Note: the PDK is modified. The flow below ran on ASAP7 with modified .lib files, in which the cells' delays, pin capacitances and power were randomly rescaled. The results are therefore not those of the original ASAP7. The other PDK files (.lef, .gds, wire RC) are unchanged.

## config.mk

```make
export PLATFORM = asap7
export DESIGN_NAME = lp_control_unit_v2
export DESIGN_NICKNAME = d
export VERILOG_FILES = /design/src/rtl/lp_control_unit_v2.sv
export SDC_FILE = /design/constraint.sdc
export NUM_CORES = 1
export LEC_CHECK = 0
export BC_NLDM_LIB_FILES = /design/modified/asap7sc7p5t_AO_RVT_FF_nldm_211120.lib /design/modified/asap7sc7p5t_INVBUF_RVT_FF_nldm_220122.lib /design/modified/asap7sc7p5t_OA_RVT_FF_nldm_211120.lib /design/modified/asap7sc7p5t_SIMPLE_RVT_FF_nldm_211120.lib /design/modified/asap7sc7p5t_SEQ_RVT_FF_nldm_220123.lib
export BUFFER_PORTS_ARGS = -buffer_cell BUFx4_ASAP7_75t_R
export CORE_MARGIN = 0.75
export CORE_UTILIZATION = 56
export CORNER = BC
export DETAILED_ROUTE_END_ITERATION = 10
export PLACE_DENSITY_LB_ADDON = 0.2
export RECOVER_POWER = 50
export SLEW_MARGIN = 20
export SYNTH_ARGS = -nofsm -noshare
export SYNTH_HDL_FRONTEND = slang
export SYNTH_SLANG_ARGS = --single-unit
```

## constraint.sdc

```tcl
# times in ps, capacitances in fF
create_clock -name clk -period 230 [get_ports clk]
set_input_delay 46 -clock clk [delete_from_list [all_inputs] [get_ports clk]]
set_output_delay 46 -clock clk [all_outputs]
set_load 5 [all_outputs]
```

## src/rtl/lp_control_unit_v2.sv

```systemverilog
// Low-power instruction control unit: registered opcode decode, memory-wait stall and idle sleep.
// Optional statistics counters are built when LP_CONTROL_UNIT_STATS_EN is defined.
module lp_control_unit_v2 #(
    parameter int OPW        = 4,
    parameter int IDLE_LIMIT = 8,
    parameter int CNTW       = 16
) (
    input  logic            clk,
    input  logic            rst,
    input  logic [OPW-1:0]  opcode,
    input  logic            valid,
    output logic            ready,
    input  logic            mem_done,
    output logic            out_valid,
    output logic            reg_write,
    output logic            mem_read,
    output logic            mem_write,
    output logic            alu_src,
    output logic            branch,
    output logic            jump,
    output logic [2:0]      alu_op,
    output logic            illegal,
    output logic            sleep
`ifdef LP_CONTROL_UNIT_STATS_EN
    ,
    output logic [CNTW-1:0] instr_cnt,
    output logic [CNTW-1:0] illegal_cnt
`endif
);

    typedef enum logic [1:0] {
        ST_ACTIVE   = 2'd0,
        ST_MEM_WAIT = 2'd1,
        ST_SLEEP    = 2'd2
    } state_t;

    typedef struct packed {
        logic       reg_write;
        logic       mem_read;
        logic       mem_write;
        logic       alu_src;
        logic       branch;
        logic       jump;
        logic [2:0] alu_op;
    } ctrl_t;

    localparam int IDW = (IDLE_LIMIT < 1) ? 1 : $clog2(IDLE_LIMIT + 1);

    state_t         state_q, state_d;
    logic [IDW-1:0] idle_cnt_q, idle_cnt_d;
    ctrl_t          ctrl_q, ctrl_d, dec_ctrl;
    logic           out_valid_q, out_valid_d;
    logic           illegal_q, illegal_d;
    logic           accept, dec_illegal, dec_is_mem, idle_hit;

    assign accept = valid && ready;

    // Any set bit above bit 3 makes the opcode illegal regardless of the low nibble.
    always_comb begin
        // NOTE: every signal gets a default first so no path can infer a latch.
        dec_ctrl    = '0;
        dec_illegal = 1'b0;
        if ((opcode >> 4) != '0) begin
            dec_illegal = 1'b1;
        end else begin
            case (opcode[3:0])
                4'h0:    dec_ctrl = ctrl_t'(9'b000000_000);
                4'h1:    dec_ctrl = ctrl_t'(9'b100000_000);
                4'h2:    dec_ctrl = ctrl_t'(9'b100000_001);
                4'h3:    dec_ctrl = ctrl_t'(9'b100000_010);
                4'h4:    dec_ctrl = ctrl_t'(9'b100000_011);
                4'h5:    dec_ctrl = ctrl_t'(9'b100000_100);
                4'h6:    dec_ctrl = ctrl_t'(9'b110100_000);
                4'h7:    dec_ctrl = ctrl_t'(9'b001100_000);
                4'h8:    dec_ctrl = ctrl_t'(9'b000010_001);
                4'h9:    dec_ctrl = ctrl_t'(9'b000001_000);
                4'hA:    dec_ctrl = ctrl_t'(9'b100000_101);
                4'hB:    dec_ctrl = ctrl_t'(9'b100000_110);
                default: dec_illegal = 1'b1;
            endcase
        end
    end

    assign dec_is_mem = dec_ctrl.mem_read || dec_ctrl.mem_write;
    assign idle_hit   = (IDLE_LIMIT != 0) && (idle_cnt_q == IDW'(IDLE_LIMIT - 1));

    always_ff @(posedge clk) begin
        // NOTE: sequential state uses non-blocking assignments only.
        if (rst) begin
            state_q <= ST_ACTIVE;
        end else begin
            state_q <= state_d;
        end
    end

    always_comb begin
        state_d = state_q;
        case (state_q)
            ST_ACTIVE: begin
                if (accept && dec_is_mem) begin
                    state_d = ST_MEM_WAIT;
                end else if (!accept && idle_hit) begin
                    state_d = ST_SLEEP;
                end
            end
            ST_MEM_WAIT: if (mem_done) state_d = ST_ACTIVE;
            ST_SLEEP:    if (valid)    state_d = ST_ACTIVE;
            default:     state_d = ST_ACTIVE;
        endcase
    end

    always_comb begin
        ready = (state_q == ST_ACTIVE);
        sleep = (state_q == ST_SLEEP);
    end

    // Idle count clears on accept and whenever the FSM re-enters ACTIVE, and saturates at the limit.
    always_comb begin
        idle_cnt_d = idle_cnt_q;
        if (accept || (state_q != ST_ACTIVE && state_d == ST_ACTIVE)) begin
            idle_cnt_d = '0;
        end else if (state_q == ST_ACTIVE && IDLE_LIMIT != 0 && idle_cnt_q != IDW'(IDLE_LIMIT)) begin
            idle_cnt_d = idle_cnt_q + 1'b1;
        end
    end

    always_comb begin
        ctrl_d      = accept ? dec_ctrl : ctrl_q;
        out_valid_d = accept;
        illegal_d   = accept && dec_illegal;
    end

    always_ff @(posedge clk) begin
        if (rst) begin
            idle_cnt_q  <= '0;
            ctrl_q      <= '0;
            out_valid_q <= 1'b0;
            illegal_q   <= 1'b0;
        end else begin
            idle_cnt_q  <= idle_cnt_d;
            ctrl_q      <= ctrl_d;
            out_valid_q <= out_valid_d;
            illegal_q   <= illegal_d;
        end
    end

    assign reg_write = ctrl_q.reg_write;
    assign mem_read  = ctrl_q.mem_read;
    assign mem_write = ctrl_q.mem_write;
    assign alu_src   = ctrl_q.alu_src;
    assign branch    = ctrl_q.branch;
    assign jump      = ctrl_q.jump;
    assign alu_op    = ctrl_q.alu_op;
    assign out_valid = out_valid_q;
    assign illegal   = illegal_q;

`ifdef LP_CONTROL_UNIT_STATS_EN
    logic [CNTW-1:0] instr_cnt_q, instr_cnt_d;
    logic [CNTW-1:0] illegal_cnt_q, illegal_cnt_d;

    always_comb begin
        instr_cnt_d   = instr_cnt_q + CNTW'(accept);
        illegal_cnt_d = illegal_cnt_q + CNTW'(accept && dec_illegal);
    end

    always_ff @(posedge clk) begin
        if (rst) begin
            instr_cnt_q   <= '0;
            illegal_cnt_q <= '0;
        end else begin
            instr_cnt_q   <= instr_cnt_d;
            illegal_cnt_q <= illegal_cnt_d;
        end
    end

    assign instr_cnt   = instr_cnt_q;
    assign illegal_cnt = illegal_cnt_q;
`endif

endmodule
```

## asap7_excerpts/config.mk

```make
# Some lines of asap7/config.mk
# The design's config.mk overrides what is set with ?=.
export DONT_USE_CELLS          = *x1p*_ASAP7* *xp*_ASAP7*
export DONT_USE_CELLS          += SDF* ICG*
export PLACE_DENSITY ?= 0.60
export MIN_ROUTING_LAYER       ?= M2
export MIN_CLK_ROUTING_LAYER   ?= M4
export MAX_ROUTING_LAYER       ?= M7
```

## asap7_excerpts/tech.lef

```lef
# Some lines of asap7/lef/asap7_tech_1x_201209.lef
LAYER M2
  TYPE ROUTING ;
  DIRECTION HORIZONTAL ;
  WIDTH 0.018 ;
  PITCH 0.045 0.036 ;
END M2
LAYER M3
  TYPE ROUTING ;
  DIRECTION VERTICAL ;
  PITCH 0.036 ;
  WIDTH 0.018 ;
END M3
LAYER M4
  TYPE ROUTING ;
  DIRECTION HORIZONTAL ;
  PITCH 0.048 ;
  WIDTH 0.024 ;
END M4
LAYER M5
  TYPE ROUTING ;
  DIRECTION VERTICAL ;
  PITCH 0.048 ;
  WIDTH 0.024 ;
END M5
LAYER M6
  TYPE ROUTING ;
  DIRECTION HORIZONTAL ;
  PITCH 0.064 ;
  WIDTH 0.032 ;
END M6
LAYER M7
  TYPE ROUTING ;
  DIRECTION VERTICAL ;
  PITCH 0.064 ;
  WIDTH 0.032 ;
  TYPE ROUTING ;
  DIRECTION VERTICAL ;
END M7
# Some lines of asap7/lef/asap7sc7p5t_28_R_1x_220121a.lef
SITE asap7sc7p5t
  CLASS CORE ;
  SIZE 0.054 BY 0.270 ;
END asap7sc7p5t
```

## asap7_excerpts/setRC.tcl

```tcl
# Some lines of asap7/setRC.tcl
# kohm/um and fF/um, for estimates until the routed wires are extracted.
set_layer_rc -layer M2 -resistance 4.62311E-02 -capacitance 1.84542E-01
set_layer_rc -layer M3 -resistance 3.63251E-02 -capacitance 1.53955E-01
set_layer_rc -layer M4 -resistance 2.03083E-02 -capacitance 1.89434E-01
set_layer_rc -layer M5 -resistance 1.93005E-02 -capacitance 1.71593E-01
set_layer_rc -layer M6 -resistance 1.18619E-02 -capacitance 1.76146E-01
set_layer_rc -layer M7 -resistance 1.25311E-02 -capacitance 1.47030E-01
set_wire_rc -signal -resistance 3.23151E-02 -capacitance 1.73323E-01
set_wire_rc -clock -resistance 5.13971E-02 -capacitance 1.44549E-01
```

## asap7_excerpts/modified/cells.lib

```liberty
/* modified .lib (not the original values) */
/* An excerpt, not the whole library; the values are the modified ones that the flow read. It holds,
   for a selection of cell families, the type with the most instances after synthesis (run 1). Some
   cells of the worst setup path after synthesis (run 1) are included. Some of that path's arcs have
   their delay table, with only the index points near the path's slews and loads. Where several
   tables fit an arc's edges, the slowest sets its delay; tables that set no delay on this path are
   left out. The other tables are samples, cut to their first index points. All files have the units
   and conditions of the first. Other cells, attributes and tables are omitted. */
/* /design/modified/asap7sc7p5t_AO_RVT_FF_nldm_211120.lib (modified) */
library (asap7sc7p5t_AO_RVT_FF_nldm_211120) {
  delay_model : table_lookup;
  capacitive_load_unit (1,ff);
  leakage_power_unit : "1pW";
  time_unit : "1ps";
  voltage_unit : "1V";
  input_threshold_pct_fall : 50;
  input_threshold_pct_rise : 50;
  nom_voltage : 0.77;
  output_threshold_pct_fall : 50;
  output_threshold_pct_rise : 50;
  slew_lower_threshold_pct_fall : 10;
  slew_lower_threshold_pct_rise : 10;
  slew_upper_threshold_pct_fall : 90;
  slew_upper_threshold_pct_rise : 90;
  lu_table_template (delay_template_7x7_x1) {
    variable_1 : input_net_transition;
    variable_2 : total_output_net_capacitance;
  }
  power_lut_template (power_template_7x7_x1) {
    variable_1 : input_transition_time;
    variable_2 : total_output_net_capacitance;
  }
  cell (AO221x1_ASAP7_75t_R) {
    area : 0.1458;
    pin (Y) {
      direction : output;
      function : "(A1 * A2) + (B1 * B2) + (C)";
      timing () {
        related_pin : "B1";
        timing_sense : positive_unate;
        timing_type : combinational;
        when : "(A1 * !A2 * B2 * !C)";
        cell_rise (delay_template_7x7_x1) {
          index_1 ("5, 10");
          index_2 ("0.72, 1.44");
          values ( \
            "15.5842, 17.9811", \
            "16.828, 19.2171" \
          );
        }
      }
    }
    pin (A1) {
      direction : input;
      capacitance : 0.367079;
    }
    pin (A2) {
      direction : input;
      capacitance : 0.343148;
    }
    pin (B1) {
      direction : input;
      capacitance : 0.399305;
    }
    pin (B2) {
      direction : input;
      capacitance : 0.37631;
    }
    pin (C) {
      direction : input;
      capacitance : 0.374088;
    }
  }
  cell (AO32x1_ASAP7_75t_R) {
    area : 0.11664;
    leakage_power () {
      value : 125.626;
    }
    pin (Y) {
      direction : output;
      function : "(A1 * A2 * A3) + (B1 * B2)";
      internal_power () {
        related_pin : "B2";
        when : "(!A1 * !A2 * !A3 * B1)";
        rise_power (power_template_7x7_x1) {
          index_1 ("5, 10");
          index_2 ("0.72, 1.44");
          values ( \
            "0.202998, 0.210383", \
            "0.197221, 0.20409" \
          );
        }
      }
    }
    pin (A1) {
      direction : input;
      capacitance : 0.389153;
    }
    pin (A2) {
      direction : input;
      capacitance : 0.328816;
    }
    pin (A3) {
      direction : input;
      capacitance : 0.362214;
    }
    pin (B1) {
      direction : input;
      capacitance : 0.340136;
    }
    pin (B2) {
      direction : input;
      capacitance : 0.310162;
    }
  }
}
/* /design/modified/asap7sc7p5t_INVBUF_RVT_FF_nldm_220122.lib (modified) */
library (asap7sc7p5t_INVBUF_RVT_FF_nldm_211120) {
  lu_table_template (delay_template_7x7_x1) {
    variable_1 : input_net_transition;
    variable_2 : total_output_net_capacitance;
  }
  power_lut_template (power_template_7x7_x1) {
    variable_1 : input_transition_time;
    variable_2 : total_output_net_capacitance;
  }
  cell (BUFx2_ASAP7_75t_R) {
    area : 0.0729;
    leakage_power () {
      value : 83.4995;
    }
    pin (Y) {
      direction : output;
      function : "A";
    }
    pin (A) {
      direction : input;
      capacitance : 0.565501;
    }
  }
  cell (BUFx3_ASAP7_75t_R) {
    area : 0.08748;
    pin (Y) {
      direction : output;
      function : "A";
      timing () {
        related_pin : "A";
        timing_sense : positive_unate;
        timing_type : combinational;
        cell_rise (delay_template_7x7_x1) {
          index_1 ("5, 10");
          index_2 ("1.44, 2.88, 5.76");
          values ( \
            "5.79955, 6.63535, 8.08425", \
            "6.5639, 7.3888, 8.8322" \
          );
        }
      }
    }
    pin (A) {
      direction : input;
      capacitance : 0.679643;
    }
  }
  cell (INVx1_ASAP7_75t_R) {
    area : 0.04374;
    leakage_power () {
      value : 53.4906;
    }
    pin (Y) {
      direction : output;
      function : "!A";
      internal_power () {
        related_pin : "A";
        rise_power (power_template_7x7_x1) {
          index_1 ("5, 10");
          index_2 ("0.72, 1.44, 2.88");
          values ( \
            "0.238854, 0.245998, 0.251859", \
            "0.229976, 0.234275, 0.238626" \
          );
        }
      }
    }
    pin (A) {
      direction : input;
      capacitance : 0.471764;
    }
  }
  cell (INVx5_ASAP7_75t_R) {
    area : 0.10206;
    pin (Y) {
      direction : output;
      function : "!A";
      timing () {
        related_pin : "A";
        timing_sense : negative_unate;
        timing_type : combinational;
        cell_rise (delay_template_7x7_x1) {
          index_1 ("10, 20, 40");
          index_2 ("2.88, 5.76, 11.52");
          values ( \
            "5.23614, 6.96358, 9.73315", \
            "6.83184, 9.13044, 12.6446", \
            "9.04209, 12.0722, 16.8369" \
          );
        }
      }
    }
    pin (A) {
      direction : input;
      capacitance : 2.22761;
    }
  }
}
/* /design/modified/asap7sc7p5t_OA_RVT_FF_nldm_211120.lib (modified) */
library (asap7sc7p5t_OA_RVT_FF_nldm_211120) {
  lu_table_template (delay_template_7x7_x1) {
    variable_1 : input_net_transition;
    variable_2 : total_output_net_capacitance;
  }
  cell (OAI21x1_ASAP7_75t_R) {
    area : 0.11664;
    leakage_power () {
      value : 116.3;
    }
    pin (Y) {
      direction : output;
      function : "(!A1 * !A2) + (!B)";
      timing () {
        related_pin : "A1";
        timing_sense : negative_unate;
        timing_type : combinational;
        cell_rise (delay_template_7x7_x1) {
          index_1 ("5, 10");
          index_2 ("0.72, 1.44");
          values ( \
            "7.24289, 9.06304", \
            "8.67304, 10.4646" \
          );
        }
      }
    }
    pin (A1) {
      direction : input;
      capacitance : 0.879839;
    }
    pin (A2) {
      direction : input;
      capacitance : 0.766033;
    }
    pin (B) {
      direction : input;
      capacitance : 0.979012;
    }
  }
}
/* /design/modified/asap7sc7p5t_SIMPLE_RVT_FF_nldm_211120.lib (modified) */
library (asap7sc7p5t_SIMPLE_RVT_FF_nldm_250407) {
  lu_table_template (delay_template_7x7) {
    variable_1 : input_net_transition;
    variable_2 : total_output_net_capacitance;
  }
  cell (AND2x2_ASAP7_75t_R) {
    area : 0.08748;
    cell_leakage_power : 68.5421;
    leakage_power () {
      value : 68.5421;
    }
    pin (Y) {
      direction : output;
      function : "(A * B)";
    }
    pin (A) {
      direction : input;
      capacitance : 0.446766;
    }
    pin (B) {
      direction : input;
      capacitance : 0.455839;
    }
  }
  cell (AND3x1_ASAP7_75t_R) {
    area : 0.08748;
    pin (Y) {
      direction : output;
      function : "(A * B * C)";
      timing () {
        related_pin : "C";
        timing_sense : positive_unate;
        timing_type : combinational;
        cell_rise (delay_template_7x7) {
          index_1 ("5, 10");
          index_2 ("0.72, 1.44");
          values ( \
            "10.7947, 12.4358", \
            "11.2165, 12.8547" \
          );
        }
      }
    }
    pin (A) {
      direction : input;
      capacitance : 0.516124;
    }
    pin (B) {
      direction : input;
      capacitance : 0.483833;
    }
    pin (C) {
      direction : input;
      capacitance : 0.509879;
    }
  }
  cell (NAND2x1_ASAP7_75t_R) {
    area : 0.08748;
    cell_leakage_power : 63.5298;
    leakage_power () {
      value : 63.5298;
    }
    pin (Y) {
      direction : output;
      function : "(!A) + (!B)";
      timing () {
        related_pin : "A";
        timing_sense : negative_unate;
        timing_type : combinational;
        cell_rise (delay_template_7x7) {
          index_1 ("5, 10");
          index_2 ("0.72, 1.44");
          values ( \
            "4.73051, 5.95189", \
            "5.73033, 6.959" \
          );
        }
      }
    }
    pin (A) {
      direction : input;
      capacitance : 0.938713;
    }
    pin (B) {
      direction : input;
      capacitance : 0.940078;
    }
  }
  cell (NOR2x1_ASAP7_75t_R) {
    area : 0.08748;
    cell_leakage_power : 46.7904;
    leakage_power () {
      value : 46.7904;
    }
    pin (Y) {
      direction : output;
      function : "(!A * !B)";
      timing () {
        related_pin : "A";
        timing_sense : negative_unate;
        timing_type : combinational;
        cell_rise (delay_template_7x7) {
          index_1 ("5, 10, 20");
          index_2 ("0.72, 1.44");
          values ( \
            "5.35426, 6.84497", \
            "6.316, 7.85429", \
            "7.55503, 9.38909" \
          );
        }
      }
    }
    pin (A) {
      direction : input;
      capacitance : 0.904235;
    }
    pin (B) {
      direction : input;
      capacitance : 0.916478;
    }
  }
  cell (OR3x1_ASAP7_75t_R) {
    area : 0.08748;
    cell_leakage_power : 81.5435;
    leakage_power () {
      value : 81.5435;
    }
    pin (Y) {
      direction : output;
      function : "(A) + (B) + (C)";
    }
    pin (A) {
      direction : input;
      capacitance : 0.588326;
    }
    pin (B) {
      direction : input;
      capacitance : 0.551868;
    }
    pin (C) {
      direction : input;
      capacitance : 0.581641;
    }
  }
  cell (OR3x2_ASAP7_75t_R) {
    area : 0.10206;
    pin (Y) {
      direction : output;
      function : "(A) + (B) + (C)";
      timing () {
        related_pin : "A";
        timing_sense : positive_unate;
        timing_type : combinational;
        cell_fall (delay_template_7x7) {
          index_1 ("5, 10, 20");
          index_2 ("2.88, 5.76, 11.52");
          values ( \
            "17.9602, 21.2696, 26.8223", \
            "18.8074, 22.1179, 27.6704", \
            "20.7985, 24.1037, 29.6502" \
          );
        }
      }
    }
    pin (A) {
      direction : input;
      capacitance : 0.589114;
    }
    pin (B) {
      direction : input;
      capacitance : 0.551821;
    }
    pin (C) {
      direction : input;
      capacitance : 0.579067;
    }
  }
  cell (XNOR2x2_ASAP7_75t_R) {
    area : 0.16038;
    cell_leakage_power : 165.171;
    leakage_power () {
      value : 165.171;
    }
    pin (Y) {
      direction : output;
      function : "(A * B) + (!A * !B)";
      timing () {
        related_pin : "A";
        timing_sense : non_unate;
        timing_type : combinational;
        cell_rise (delay_template_7x7) {
          index_1 ("5, 10, 20");
          index_2 ("1.44, 2.88, 5.76");
          values ( \
            "16.5882, 18.4022, 21.6588", \
            "17.5126, 19.3308, 22.5842", \
            "19.1303, 20.9462, 24.208" \
          );
        }
      }
    }
    pin (A) {
      direction : input;
      capacitance : 0.800858;
    }
    pin (B) {
      direction : input;
      capacitance : 0.750612;
    }
  }
}
/* /design/modified/asap7sc7p5t_SEQ_RVT_FF_nldm_220123.lib (modified) */
library (asap7sc7p5t_SEQ_RVT_FF_nldm_220123) {
  lu_table_template (delay_template_7x7) {
    variable_1 : input_net_transition;
    variable_2 : total_output_net_capacitance;
  }
  power_lut_template (passive_power_template_7x1) {
    variable_1 : input_transition_time;
  }
  cell (DFFHQNx1_ASAP7_75t_R) {
    area : 0.2916;
    leakage_power () {
      value : 235.089;
    }
    pin (QN) {
      direction : output;
      function : "IQN";
      timing () {
        related_pin : "CLK";
        timing_sense : non_unate;
        timing_type : rising_edge;
        cell_rise (delay_template_7x7) {
          index_1 ("5, 10");
          index_2 ("0.72, 1.44");
          values ( \
            "28.0166, 30.7815", \
            "29.3221, 32.054" \
          );
        }
      }
    }
    pin (CLK) {
      direction : input;
      capacitance : 0.54811;
      internal_power () {
        when : "(!D * !QN)";
        fall_power (passive_power_template_7x1) {
          index_1 ("5, 10, 20");
          values ( \
            "1.07301, 1.06435, 1.05664" \
          );
        }
      }
    }
    pin (D) {
      direction : input;
      capacitance : 0.652417;
    }
    ff (IQN,IQNN) {
      clocked_on : "CLK";
      next_state : "!D";
    }
  }
}
```

Results with the modified .lib:
## Yosys cells after proc, flatten, opt, wreduce, memory -nomap -nowiden

Cells that the tools add are included.

| storage, ports and cells | value |
|---|---|
| register bits | 17 |
| input bits | 8 |
| output and inout port bits | 13 |
| word-level logic and storage cells | 49 |

| operators by class | value |
|---|---|
| reductions and logical operators | 15 |
| equality and inequality tests | 15 |
| multiplexer cells | 7 |
| $add $sub $neg | 1 |

Operators with widths:

| cell | number |
|---|---|
| $pmux W9 S11 | 1 |
| $eq A4 B3 Y1 const B | 5 |
| $eq A4 B4 Y1 const B | 4 |
| $reduce_or A12 Y1 | 1 |
| $eq A4 B2 Y1 const B | 2 |
| $mux W2 | 4 |
| $logic_and A1 B1 Y1 | 6 |
| $pmux W2 S3 | 1 |
| $add A4 B1 Y4 const B | 1 |
| $eq A4 B1 Y1 const B | 1 |
| $logic_not A2 Y1 | 2 |
| $logic_not A4 Y1 | 1 |
| $ne A4 B4 Y1 const B | 1 |
| $eq A2 B1 Y1 const B | 1 |
| $eq A2 B2 Y1 const B | 1 |
| $logic_or A1 B1 Y1 | 2 |
| $reduce_bool A2 Y1 | 1 |
| $reduce_or A2 Y1 | 1 |
| $logic_not A1 Y1 | 1 |
| $mux W1 | 1 |

## Logic depth before layout (Yosys ltp)

Gate-level depths: netlist (run 1).

| depth | value |
|---|---|
| word-level depth | 11 |
| mapped depth | 6 |
| mapped depth without buffers | 5 |

## Least setup slack after synthesis (run 1)

No wires, ideal clock.

| timing | value |
|---|---|
| kind | in2reg |
| start point | input valid |
| end point | register ctrl_q, in the netlist alu_op[2] |
| data required time | 217.9 ps |
| slack | 109.6 ps |
| arrival time | 108.3 ps |
| stages | 6 |
| library setup time | 12.1 ps |
| path through | INVx1 > OR3x2 > INVx5 > AND3x1 > AO221x1 > BUFx3 |

| between the ends | value |
|---|---|
| word-level cells in the longest chain between the ends | 1 |

RTL lines:

| element | RTL line | text |
|---|---|---|
| from (decl) | 11 | `input logic valid,` |
| $logic_and A1 B1 Y1 | 56 | `assign accept = valid && ready;` |
| to (signal assigned) | 141 | `ctrl_q <= ctrl_d;` |
| to (decl) | 51 | `ctrl_t ctrl_q, ctrl_d, dec_ctrl;` |

Every way passes these cells.
A chain may end at the register's enable or synchronous reset.

## Final worst setup path (run 1)

| timing | value |
|---|---|
| start point | register state_q[1] |
| end point | output sleep |

| between the ends | value |
|---|---|
| word-level cells in the longest chain between the ends | 1 |

RTL lines:

| element | RTL line | text |
|---|---|---|
| from (decl) | 49 | `state_t state_q, state_d;` |
| from (signal assigned) | 92 | `state_q <= state_d;` |
| $eq A2 B2 Y1 | 114 | `sleep = (state_q == ST_SLEEP);` |
| to (decl) | 23 | `output logic sleep` |

Every way passes these cells.

## Use of the excerpt's cells after synthesis (run 1)

Cells by type:

| cell type | number | area of all instances (sq um) |
|---|---|---|
| INVx1 | 19 | 0.831 |
| DFFHQNx1 | 17 | 4.957 |
| AO32x1 | 5 | 0.583 |
| AND2x2 | 5 | 0.437 |
| OR3x1 | 5 | 0.437 |
| BUFx2 | 5 | 0.364 |
| AND3x1 | 4 | 0.350 |
| NOR2x1 | 4 | 0.350 |
| OAI21x1 | 3 | 0.350 |
| BUFx3 | 3 | 0.262 |
| NAND2x1 | 2 | 0.175 |
| XNOR2x2 | 1 | 0.160 |
| AO221x1 | 1 | 0.146 |
| INVx5 | 1 | 0.102 |
| OR3x2 | 1 | 0.102 |
| other types (10) | 16 | 1.735 |
| all cells | 92 | 11.343 |

## Worst setup path after synthesis (run 1), arc by arc

No wires, ideal clock.

| start of the path | value |
|---|---|
| kind | in2reg |
| arrival at the input port | 46.0 ps |

Arcs:

| cell type | timing arc | edge in and out | input transition (ps) | fanout | output load (fF) | arc delay (ps) |
|---|---|---|---|---|---|---|
| INVx1 | A->Y | rise->fall | 0.0 | 2 | 1.03 | 3.6 |
| OR3x2 | A->Y | fall->fall | 4.9 | 3 | 4.00 | 19.2 |
| INVx5 | A->Y | fall->rise | 11.7 | 7 | 3.20 | 5.7 |
| AND3x1 | C->Y | rise->rise | 6.5 | 3 | 1.12 | 11.8 |
| AO221x1 | B1->Y | rise->rise | 7.2 | 1 | 0.68 | 16.0 |
| BUFx3 | A->Y | rise->rise | 8.8 | 1 | 0.65 | 5.9 |

| end of the path | value |
|---|---|
| arrival time | 108.3 ps |
| data required time | 217.9 ps |
| slack | 109.6 ps |

Results with the modified .lib:
==> impl_metrics.env, run 1 <==
export IMPL_status="finished, final reports clean"
export IMPL_crit_family="flip-flops"
export IMPL_endpoint_kind="output pin"
export IMPL_switchingPower_mw=0.05077
export IMPL_vias=775
export IMPL_io_pins=21
export IMPL_first_iter_violations=9
export IMPL_cts_buffers=3
export IMPL_die_h_um=6
export IMPL_crit_start="state_q[1]"
export IMPL_nets=117
export IMPL_coreArea_um2=19.36
export IMPL_cts_max_path_buffers=2
export IMPL_max_vdd_ir_drop_mv=6.231
export IMPL_tns_ps=0
export IMPL_worst_path_max_delay_cell="DFFHQNx1"
export IMPL_cts_tree="done"
export IMPL_clock_latency_ps=15
export IMPL_post_cts_setup_buffers=0
export IMPL_slew_headroom_pct=91.21
export IMPL_powerDensity_nw_per_um2=19090
export IMPL_max_freq_ghz=7.786
export IMPL_period_minus_slack_ps=128.4
export IMPL_fillCellCount=108
export IMPL_worstSetupStartpointType="flop"
export IMPL_largest_register="idle_cnt_q"
export IMPL_power_leakage_nw=10.61
export IMPL_synth_warnings=1
export IMPL_min_path_cells=1
export IMPL_p_clk_share_pct=21.9
export IMPL_syn_to_final_growth_pct=22.62
export IMPL_path_clk_slew_ps=10
export IMPL_synth_adder_area_share_pct=0
export IMPL_grt_pass1_vias=761
export IMPL_drt_m2_wl_um=65
export IMPL_crit_type="reg2out"
export IMPL_p_sw_share_pct=19.12
export IMPL_regToRegStartpoint="state_q[0]"
export IMPL_finalWirelength_um=168
export IMPL_synth_top_area_share_pct=43.70
export IMPL_power_internal_mw=0.2148
export IMPL_cts_sinks=17
export IMPL_cp_max_fo=3
export IMPL_dp_hpwl_um=137
export IMPL_hp_start="state_q[1]"
export IMPL_cts_root_buffer_cell="BUFx2"
export IMPL_grt_use_total_pct=6.596
export IMPL_m3_length_um=77
export IMPL_crit_required_ps=184
export IMPL_clock_skew_final_ps=0.7395
export IMPL_rows=16
export IMPL_grt_pass1_wl_um=296
export IMPL_worstRegToRegCells=5
export IMPL_r2r_slack_ps=113
export IMPL_hold_buffers=0
export IMPL_io_buffers=20
export IMPL_reg2reg_to="alu_op[2]"
export IMPL_holdPathEnd="state_q[1]"
export IMPL_hold_path_class="reg2reg"
export IMPL_finalSetupViolCount=0
export IMPL_wl_per_cell_um=1.200
export IMPL_grt_ovfl_total=0
export IMPL_synth_seq_cells=17
export IMPL_rsz0062_at_grt="no"
export IMPL_h_tree_depth=1
export IMPL_hold_viol_final=0
export IMPL_finalCritPeriodShare_pct=55.84
export IMPL_syn_area_per_cell_um2=0.1233
export IMPL_start_util_pct=58.58
export IMPL_ys_seq_area_share_pct=43.70
export IMPL_max_stage_delay_ps=38
export IMPL_power_frac_seq_pct=65.0
export IMPL_drc=0
export IMPL_synth_cell_types=25
export IMPL_synth_compound_area_share_pct=18.38
export IMPL_largest_reg_flops=4
export IMPL_synth_area_leaders="DFFHQNx1 (44%), INVx1 (7.3%), AO32x1 (5.1%)"
export IMPL_vias_per_cell=5.536
export IMPL_finalMaxSlewViolations=0
export IMPL_crit_buf_inv=2
export IMPL_drv_cap=0
export IMPL_netlist_area_um2=11.34
export IMPL_cts_resized=0
export IMPL_syn_num_nets=100
export IMPL_synth_simple_gate_area_share_pct=20.31
export IMPL_grt_max_degree=10
export IMPL_utilization_pct=71.84
export IMPL_first_pass_iters=4
export IMPL_worst_pin_slew_ps=28.14
export IMPL_drive_above_1_share_pct=34.26
export IMPL_syn_inst=92
export IMPL_arrival_ps=82
export IMPL_crit_chain="INVx1, AND2x2, BUFx4"
export IMPL_gp_congestion=0.4658
export IMPL_antenna_left=0
export IMPL_die_area_um2=36.00
export IMPL_yosys_area_top_type="DFFHQNx1"
export IMPL_synth_comb_area_leader="simple AND/OR/NAND/NOR gates"
export IMPL_combPwrFrac_pct=13.1
export IMPL_m4_length_um=19
export IMPL_antenna_cells=0
export IMPL_fp_dieW_um=6
export IMPL_synth_xor_area_share_pct=2.828
## synth_stat cells
| master | n |
|---|---|
| AND2x2 | 5 |
| AND3x1 | 4 |
| AND4x1 | 1 |
| AO21x1 | 2 |
| AO221x1 | 1 |
| AO22x1 | 3 |
| AO32x1 | 5 |
| AOI21x1 | 1 |
| BUFx2 | 5 |
| BUFx3 | 3 |
| DFFHQNx1 | 17 |
| INVx1 | 19 |
| INVx2 | 2 |
| INVx5 | 1 |
| NAND2x1 | 2 |
| NAND2x2 | 1 |
| NOR2x1 | 4 |
| OA211x2 | 1 |
| OA21x2 | 2 |
| OAI21x1 | 3 |
| OR3x1 | 5 |
| OR3x2 | 1 |
| OR4x1 | 2 |
| XNOR2x2 | 1 |
| XOR2x2 | 1 |
## logic make-up (layout without fill, tap and decap cells)
| logic type | Yosys count | count (layout) |
|---|---|---|
| and+or+nand+nor | 25 | 25 |
| buffers and inverters | 30 | 46 |
| AOI/OAI and AO/OA | 18 | 18 |
| xor gates and xnor gates | 2 | 2 |
| DFF | 17 | 17 |
## per-stage QoR
| step | total power [mW] | setup slack [ps] | std cells | hold WS, ps | instance area [um2] |
|---|---|---|---|---|---|
| finish | 0.2655 | 101.6 | 140 | 34.72 | 13.91 |
| CTS | 0.2673 | 101.0 | 140 | 35.07 | 13.98 |
| global placement | 0.2125 | 103.7 | 136 | 34.39 | 13.69 |
| detailed placement | 0.2127 | 102.5 | 136 | 34.93 | 13.69 |
| floorplan | 0.2024 | 109.6 | 92 | 33.16 | 11.34 |
| global route | 0.2721 | 97.42 | 140 | 35.00 | 13.91 |
## how the worst max path moves through the flow
stage	end	slack, ps	cells past startpoint
finish	sleep	102	3
global route	sleep	97	3
floorplan	alu_op[2]	110	6
global placement	alu_op[2]	104	6
CTS	sleep	101	3
detailed placement	alu_op[2]	102	6
## cell type report
class,count,area (um2),area share [%]
clock buffers,4,0.2916,2.096
inverters,22,0.9914,7.128
multi-input cells,45,4.695,33.75
flip-flops and latches,17,4.957,35.64
well taps,32,0.9331,6.709
repair buffers,20,2.041,14.68
## power by group through the flow
stage / sequential [mW] / combinational (mW) / clock (mW)
final: 0.173 / 0.0347 / 0.0581
after global routing: 0.173 / 0.0363 / 0.0633
after CTS: 0.173 / 0.0355 / 0.0592
after detailed placement: 0.177 / 0.0354 / 0
after global placement: 0.177 / 0.0352 / 0
after floorplan: 0.177 / 0.0253 / 0
## metal layers
layer / track usage [%] / up-vias / share of wire [%]
M1: - / 327 / -
M3: 12.44 / 42 / 46
M7: 0 / - / 0
M4: 3.780 / 13 / 11
M6: 0 / 0 / 0
M5: 2.155 / 0 / 3.0
M2: 14.06 / 393 / 39
## layout by cell type, fill, tap and decap left out
cell type,netlist,layout
DFFHQNx1,17,17
XOR2x2,1,1
AND3x1,4,4
BUFx2,5,4
AO32x1,5,5
OA21x2,2,2
AO221x1,1,1
XNOR2x2,1,1
NOR2x1,4,4
AO22x1,3,3
INVx2,2,2
OR3x1,5,6
AO21x1,2,2
AND2x2,5,5
OA211x2,1,1
AND4x1,1,1
AOI21x1,1,1
INVx1,19,20
BUFx4,0,20
NAND2x1,2,2
OR4x1,2,2
NAND2x2,1,1
OAI21x1,3,3
No activity file was read; power rests on OpenSTA's default activity.
==> inputs of run 2 (changes only) <==
CORE_UTILIZATION = 47   (was 56)
clock period = 110 ps   (was 230 ps; I/O delays follow)
Results with the modified .lib:
==> impl_metrics.env, run 2 (synthesized netlist as in run 1, its figures left out) <==
export IMPL_slew_headroom_pct=91.12
export IMPL_final_cells=147
export IMPL_finalWirelength_um=174
export IMPL_h_tree_depth=1
export IMPL_finalMaxSlewViolations=0
export IMPL_cts_root_buffer_cell="BUFx2"
export IMPL_max_vdd_ir_drop_mv=15.19
export IMPL_cts_tree="done"
export IMPL_rows=17
export IMPL_finalSetupViolCount=0
export IMPL_drv_cap=0
export IMPL_io_buffers=20
export IMPL_drc=0
export IMPL_largest_reg_flops=4
export IMPL_dp_hpwl_um=137.5
export IMPL_die_h_um=6.412
export IMPL_die_area_um2=41.11
export IMPL_cts_buffers=3
export IMPL_hold_viol_final=0
export IMPL_switchingPower_mw=0.1081
export IMPL_syn_to_final_growth_pct=27.25
export IMPL_start_util_pct=50.85
export IMPL_crit_type="reg2out"
export IMPL_worstSetupStartpointType="flop"
export IMPL_nets=122
export IMPL_dp_cells=143
export IMPL_antenna_cells=0
export IMPL_path_clk_slew_ps=11
export IMPL_power_leakage_nw=11.27
export IMPL_postPlaceCellArea_um2=14.19
export IMPL_post_cts_setup_buffers=0
export IMPL_vias=795
export IMPL_fp_dieW_um=6.412
export IMPL_grt_use_total_pct=5.668
export IMPL_clock_skew_final_ps=1.141
export IMPL_grt_pass1_vias=766
export IMPL_antenna_left=0
export IMPL_gp_congestion=0.4959
export IMPL_cp_max_fo=2
export IMPL_powerDensity_nw_per_um2=38790
export IMPL_largest_register="idle_cnt_q"
export IMPL_endpoint_kind="output pin"
export IMPL_first_iter_violations=7
export IMPL_coreArea_um2=22.31
export IMPL_first_pass_iters=2
export IMPL_design_area_um2=14.43
export IMPL_io_pins=21
export IMPL_power_total_mw=0.5599
export IMPL_cts_max_path_buffers=2
export IMPL_period_minus_slack_ps=105.8
export IMPL_max_freq_ghz=9.451
export IMPL_hold_buffers=0
export IMPL_grt_max_degree=10
export IMPL_combPwrFrac_pct=13.8
export IMPL_worst_pin_slew_ps=28.42
export IMPL_crit_required_ps=88
export IMPL_p_clk_share_pct=21.9
export IMPL_finalCritPeriodShare_pct=96.19
export IMPL_power_frac_seq_pct=64.3
export IMPL_cts_sinks=17
export IMPL_p_sw_share_pct=19.31
export IMPL_pre_cts_ws_ps=3.720
export IMPL_r2r_slack_ps=4
export IMPL_layout_common_cells="INVx1 (20), BUFx4 (20), DFFHQNx1 (17)"
export IMPL_setup_slack_ps=4.186
export IMPL_rsz0062_at_grt="no"
export IMPL_grt_pass1_wl_um=300
export IMPL_vias_per_cell=5.408
export IMPL_clock_latency_ps=16
export IMPL_cts_resized=0
export IMPL_hold_path_class="in2reg"
export IMPL_power_internal_mw=0.4518
export IMPL_drive_above_1_share_pct=37.17
export IMPL_arrival_ps=84
export IMPL_grt_ovfl_total=0
export IMPL_status="finished, final reports clean"
export IMPL_wl_per_cell_um=1.184
[run 2: metal layers]
| metal | wire length (um) | track usage, % |
|---|---|---|
| M7 | 0 | 0 |
| M4 | 15 | 3.055 |
| M3 | 79 | 10.01 |
| M6 | 0 | 0 |
| M2 | 73 | 13.05 |
| M5 | 6 | 1.791 |
[run 2: area by class of cell]
class / instances / area, um2
clock buffers: 4 / 0.2916
fillers: 127 / 7.873
inverters: 22 / 1.035
multi-input cells: 45 / 4.695
flip-flops and latches: 17 / 4.957
well taps: 34 / 0.9914
repair buffers: 25 / 2.464
[run 2: power groups by stage]
stage,clock [mW],sequential (mW),combinational (mW)
finish,0.122,0.360,0.0773
global route,0.131,0.360,0.0808
CTS,0.125,0.360,0.0781
detailed placement,0,0.370,0.0779
global placement,0,0.370,0.0776
floorplan,0,0.370,0.0529
[run 2: path summary, 6_finish.rpt]
kind | end | from | cells after the start
worst max-delay path | sleep | state_q[1] | 4
worst min-delay path | illegal | opcode[3] | 2
worst max register to register | branch | state_q[1] | 5
worst min register to register | state_q[1] | state_q[1] | 2
[run 2: critical path, stage by stage (launching register included)]
cell	delay (ps)
DFFHQNx1	36
BUFx3	8
INVx1	4
AND2x2	9
BUFx4	10
[run 2: stage by stage]
step                      hold WS [ps]  TNS, ps  util, %
after floorplan                  19.83   -9.459        -
after global placement           29.73        0    63.59
after detailed placement         29.48        0    63.59
after CTS                        11.60        0    64.90
after global routing             10.91        0    64.71
final                            11.69        0    64.71
==> inputs of run 3 (changes only) <==
--- a/config.mk
+++ b/config.mk
@@ -9,5 +9,5 @@
 export BUFFER_PORTS_ARGS = -buffer_cell BUFx4_ASAP7_75t_R
 export CORE_MARGIN = 0.75
-export CORE_UTILIZATION = 47
+export CORE_UTILIZATION = 40
 export CORNER = BC
 export DETAILED_ROUTE_END_ITERATION = 10
==> constraint.sdc (replaced) <==
# times in ps, capacitances in fF
create_clock -name clk -period 110 [get_ports clk]
set_input_delay 22 -clock clk [delete_from_list [all_inputs] [get_ports clk]]
set_output_delay 22 -clock clk [all_outputs]
set_load 0.5 [all_outputs]
Results with the modified .lib:
==> impl_metrics.env, run 3 (synthesized netlist as in run 1, its figures left out) <==
export IMPL_status="finished, final reports clean"
export IMPL_cts_resized=0
export IMPL_die_area_um2=46.58
export IMPL_layout_common_cells="BUFx4 (20), INVx1 (19), DFFHQNx1 (17)"
export IMPL_fp_dieW_um=6.825
export IMPL_coreArea_um2=27.15
export IMPL_dp_hpwl_um=145.3
export IMPL_max_vdd_ir_drop_mv=15.11
export IMPL_wl_per_cell_um=1.224
export IMPL_hold_viol_final=0
export IMPL_crit_required_ps=88
export IMPL_crit_start="state_q[1]"
export IMPL_gp_congestion=0.4612
export IMPL_worstSetupStartpointType="flop"
export IMPL_grt_pass1_wl_um=301
export IMPL_hold_buffers=0
export IMPL_largest_register="idle_cnt_q"
export IMPL_finalMaxSlewViolations=0
export IMPL_endpoint_kind="output pin"
export IMPL_drv_cap=0
export IMPL_holdWs_ps=11.99
export IMPL_first_pass_iters=3
export IMPL_cp_max_fo=2
export IMPL_syn_to_final_growth_pct=29.18
export IMPL_cts_tree="done"
export IMPL_h_tree_depth=1
export IMPL_grt_ovfl_total=0
export IMPL_crit_family="flip-flops"
export IMPL_hold_path_class="in2reg"
export IMPL_nets=123
export IMPL_vias_per_cell=5.336
export IMPL_path_clk_slew_ps=11
export IMPL_arrival_ps=82
export IMPL_cts_root_buffer_cell="BUFx2"
export IMPL_slew_headroom_pct=90.62
export IMPL_post_cts_setup_buffers=0
export IMPL_crit_type="reg2out"
export IMPL_clock_latency_ps=16
export IMPL_crit_buf_inv=3
export IMPL_clock_skew_final_ps=1.039
export IMPL_vias=811
export IMPL_rows=19
export IMPL_power_leakage_nw=11.39
export IMPL_cts_max_path_buffers=2
export IMPL_first_iter_violations=11
export IMPL_grt_pass1_vias=729
export IMPL_io_pins=21
export IMPL_grt_max_degree=10
export IMPL_start_util_pct=41.78
export IMPL_layout_commonest_cell="BUFx4"
export IMPL_hp_start="opcode[3]"
export IMPL_finalWirelength_um=186
export IMPL_drive_above_1_share_pct=39.47
export IMPL_cts_buffers=3
export IMPL_drc=0
export IMPL_cts_sinks=17
export IMPL_worst_path_max_delay_cell="DFFHQNx1"
export IMPL_finalSetupViolCount=0
export IMPL_largest_reg_flops=4
export IMPL_regToRegStartpoint="state_q[1]"
export IMPL_die_h_um=6.825
export IMPL_powerDensity_nw_per_um2=37730
export IMPL_antenna_left=0
export IMPL_rsz0062_at_grt="no"
export IMPL_period_minus_slack_ps=104.1
export IMPL_finalCritPeriodShare_pct=94.68
export IMPL_max_freq_ghz=9.602
export IMPL_io_buffers=20
export IMPL_antenna_cells=0
export IMPL_power_total_mw=0.5528
export IMPL_max_stage_delay_ps=36
export IMPL_crit_chain="BUFx2, INVx1, AND2x2, BUFx4"
export IMPL_worst_pin_slew_ps=30.01
export IMPL_grt_use_total_pct=5.314
run 3: cell count changes in the layout (fill, tap and decap cells not counted):
cell,delta
BUFx2,+1
INVx2,+1
OR3x2,+1
INVx1,-1
OR3x1,-1
run 3: path summary, 6_finish.rpt:
check | to | slack (ps) | cells past startpoint
min reg2reg | state_q[1] | 36 | 2
max | sleep | 6 | 4
max reg2reg | branch | 9 | 5
min | illegal | 12 | 2
run 3: cell type report:
type / count / area [um2]
inverter: 22 / 1.050
fill: 166 / 12.50
timing repair buffer: 26 / 2.537
clock buffer: 4 / 0.2916
sequential: 17 / 4.957
tap: 38 / 1.108
multi-input combinational: 45 / 4.709
run 3: metal layers:
layer  track usage, %  up-vias  wire [um]
M1                  -      339          -
M7                  0        -          0
M5              1.491        0          5
M4              3.458       10         19
M6                  0        0          0
M2              11.86      417         78
M3              9.444       45         82
run 3: through the flow:
step	instance area, um2	TNS [ps]	setup WS [ps]	std cells	utilization, %
floorplan	11.34	-9.357	-3.121	92	-
global placement	14.39	0	6.453	148	53.01
detailed placement	14.39	0	5.341	148	53.01
CTS	14.68	0	5.883	152	54.08
global route	14.65	0	3.224	152	53.97
finish	14.65	0	5.855	152	53.97
run 3: report_power, final:
group,internal (mW),switching (mW)
combinational,0.0459,0.0244
sequential,0.357,0.00271
clock,0.0497,0.0729
total,0.453,0.100
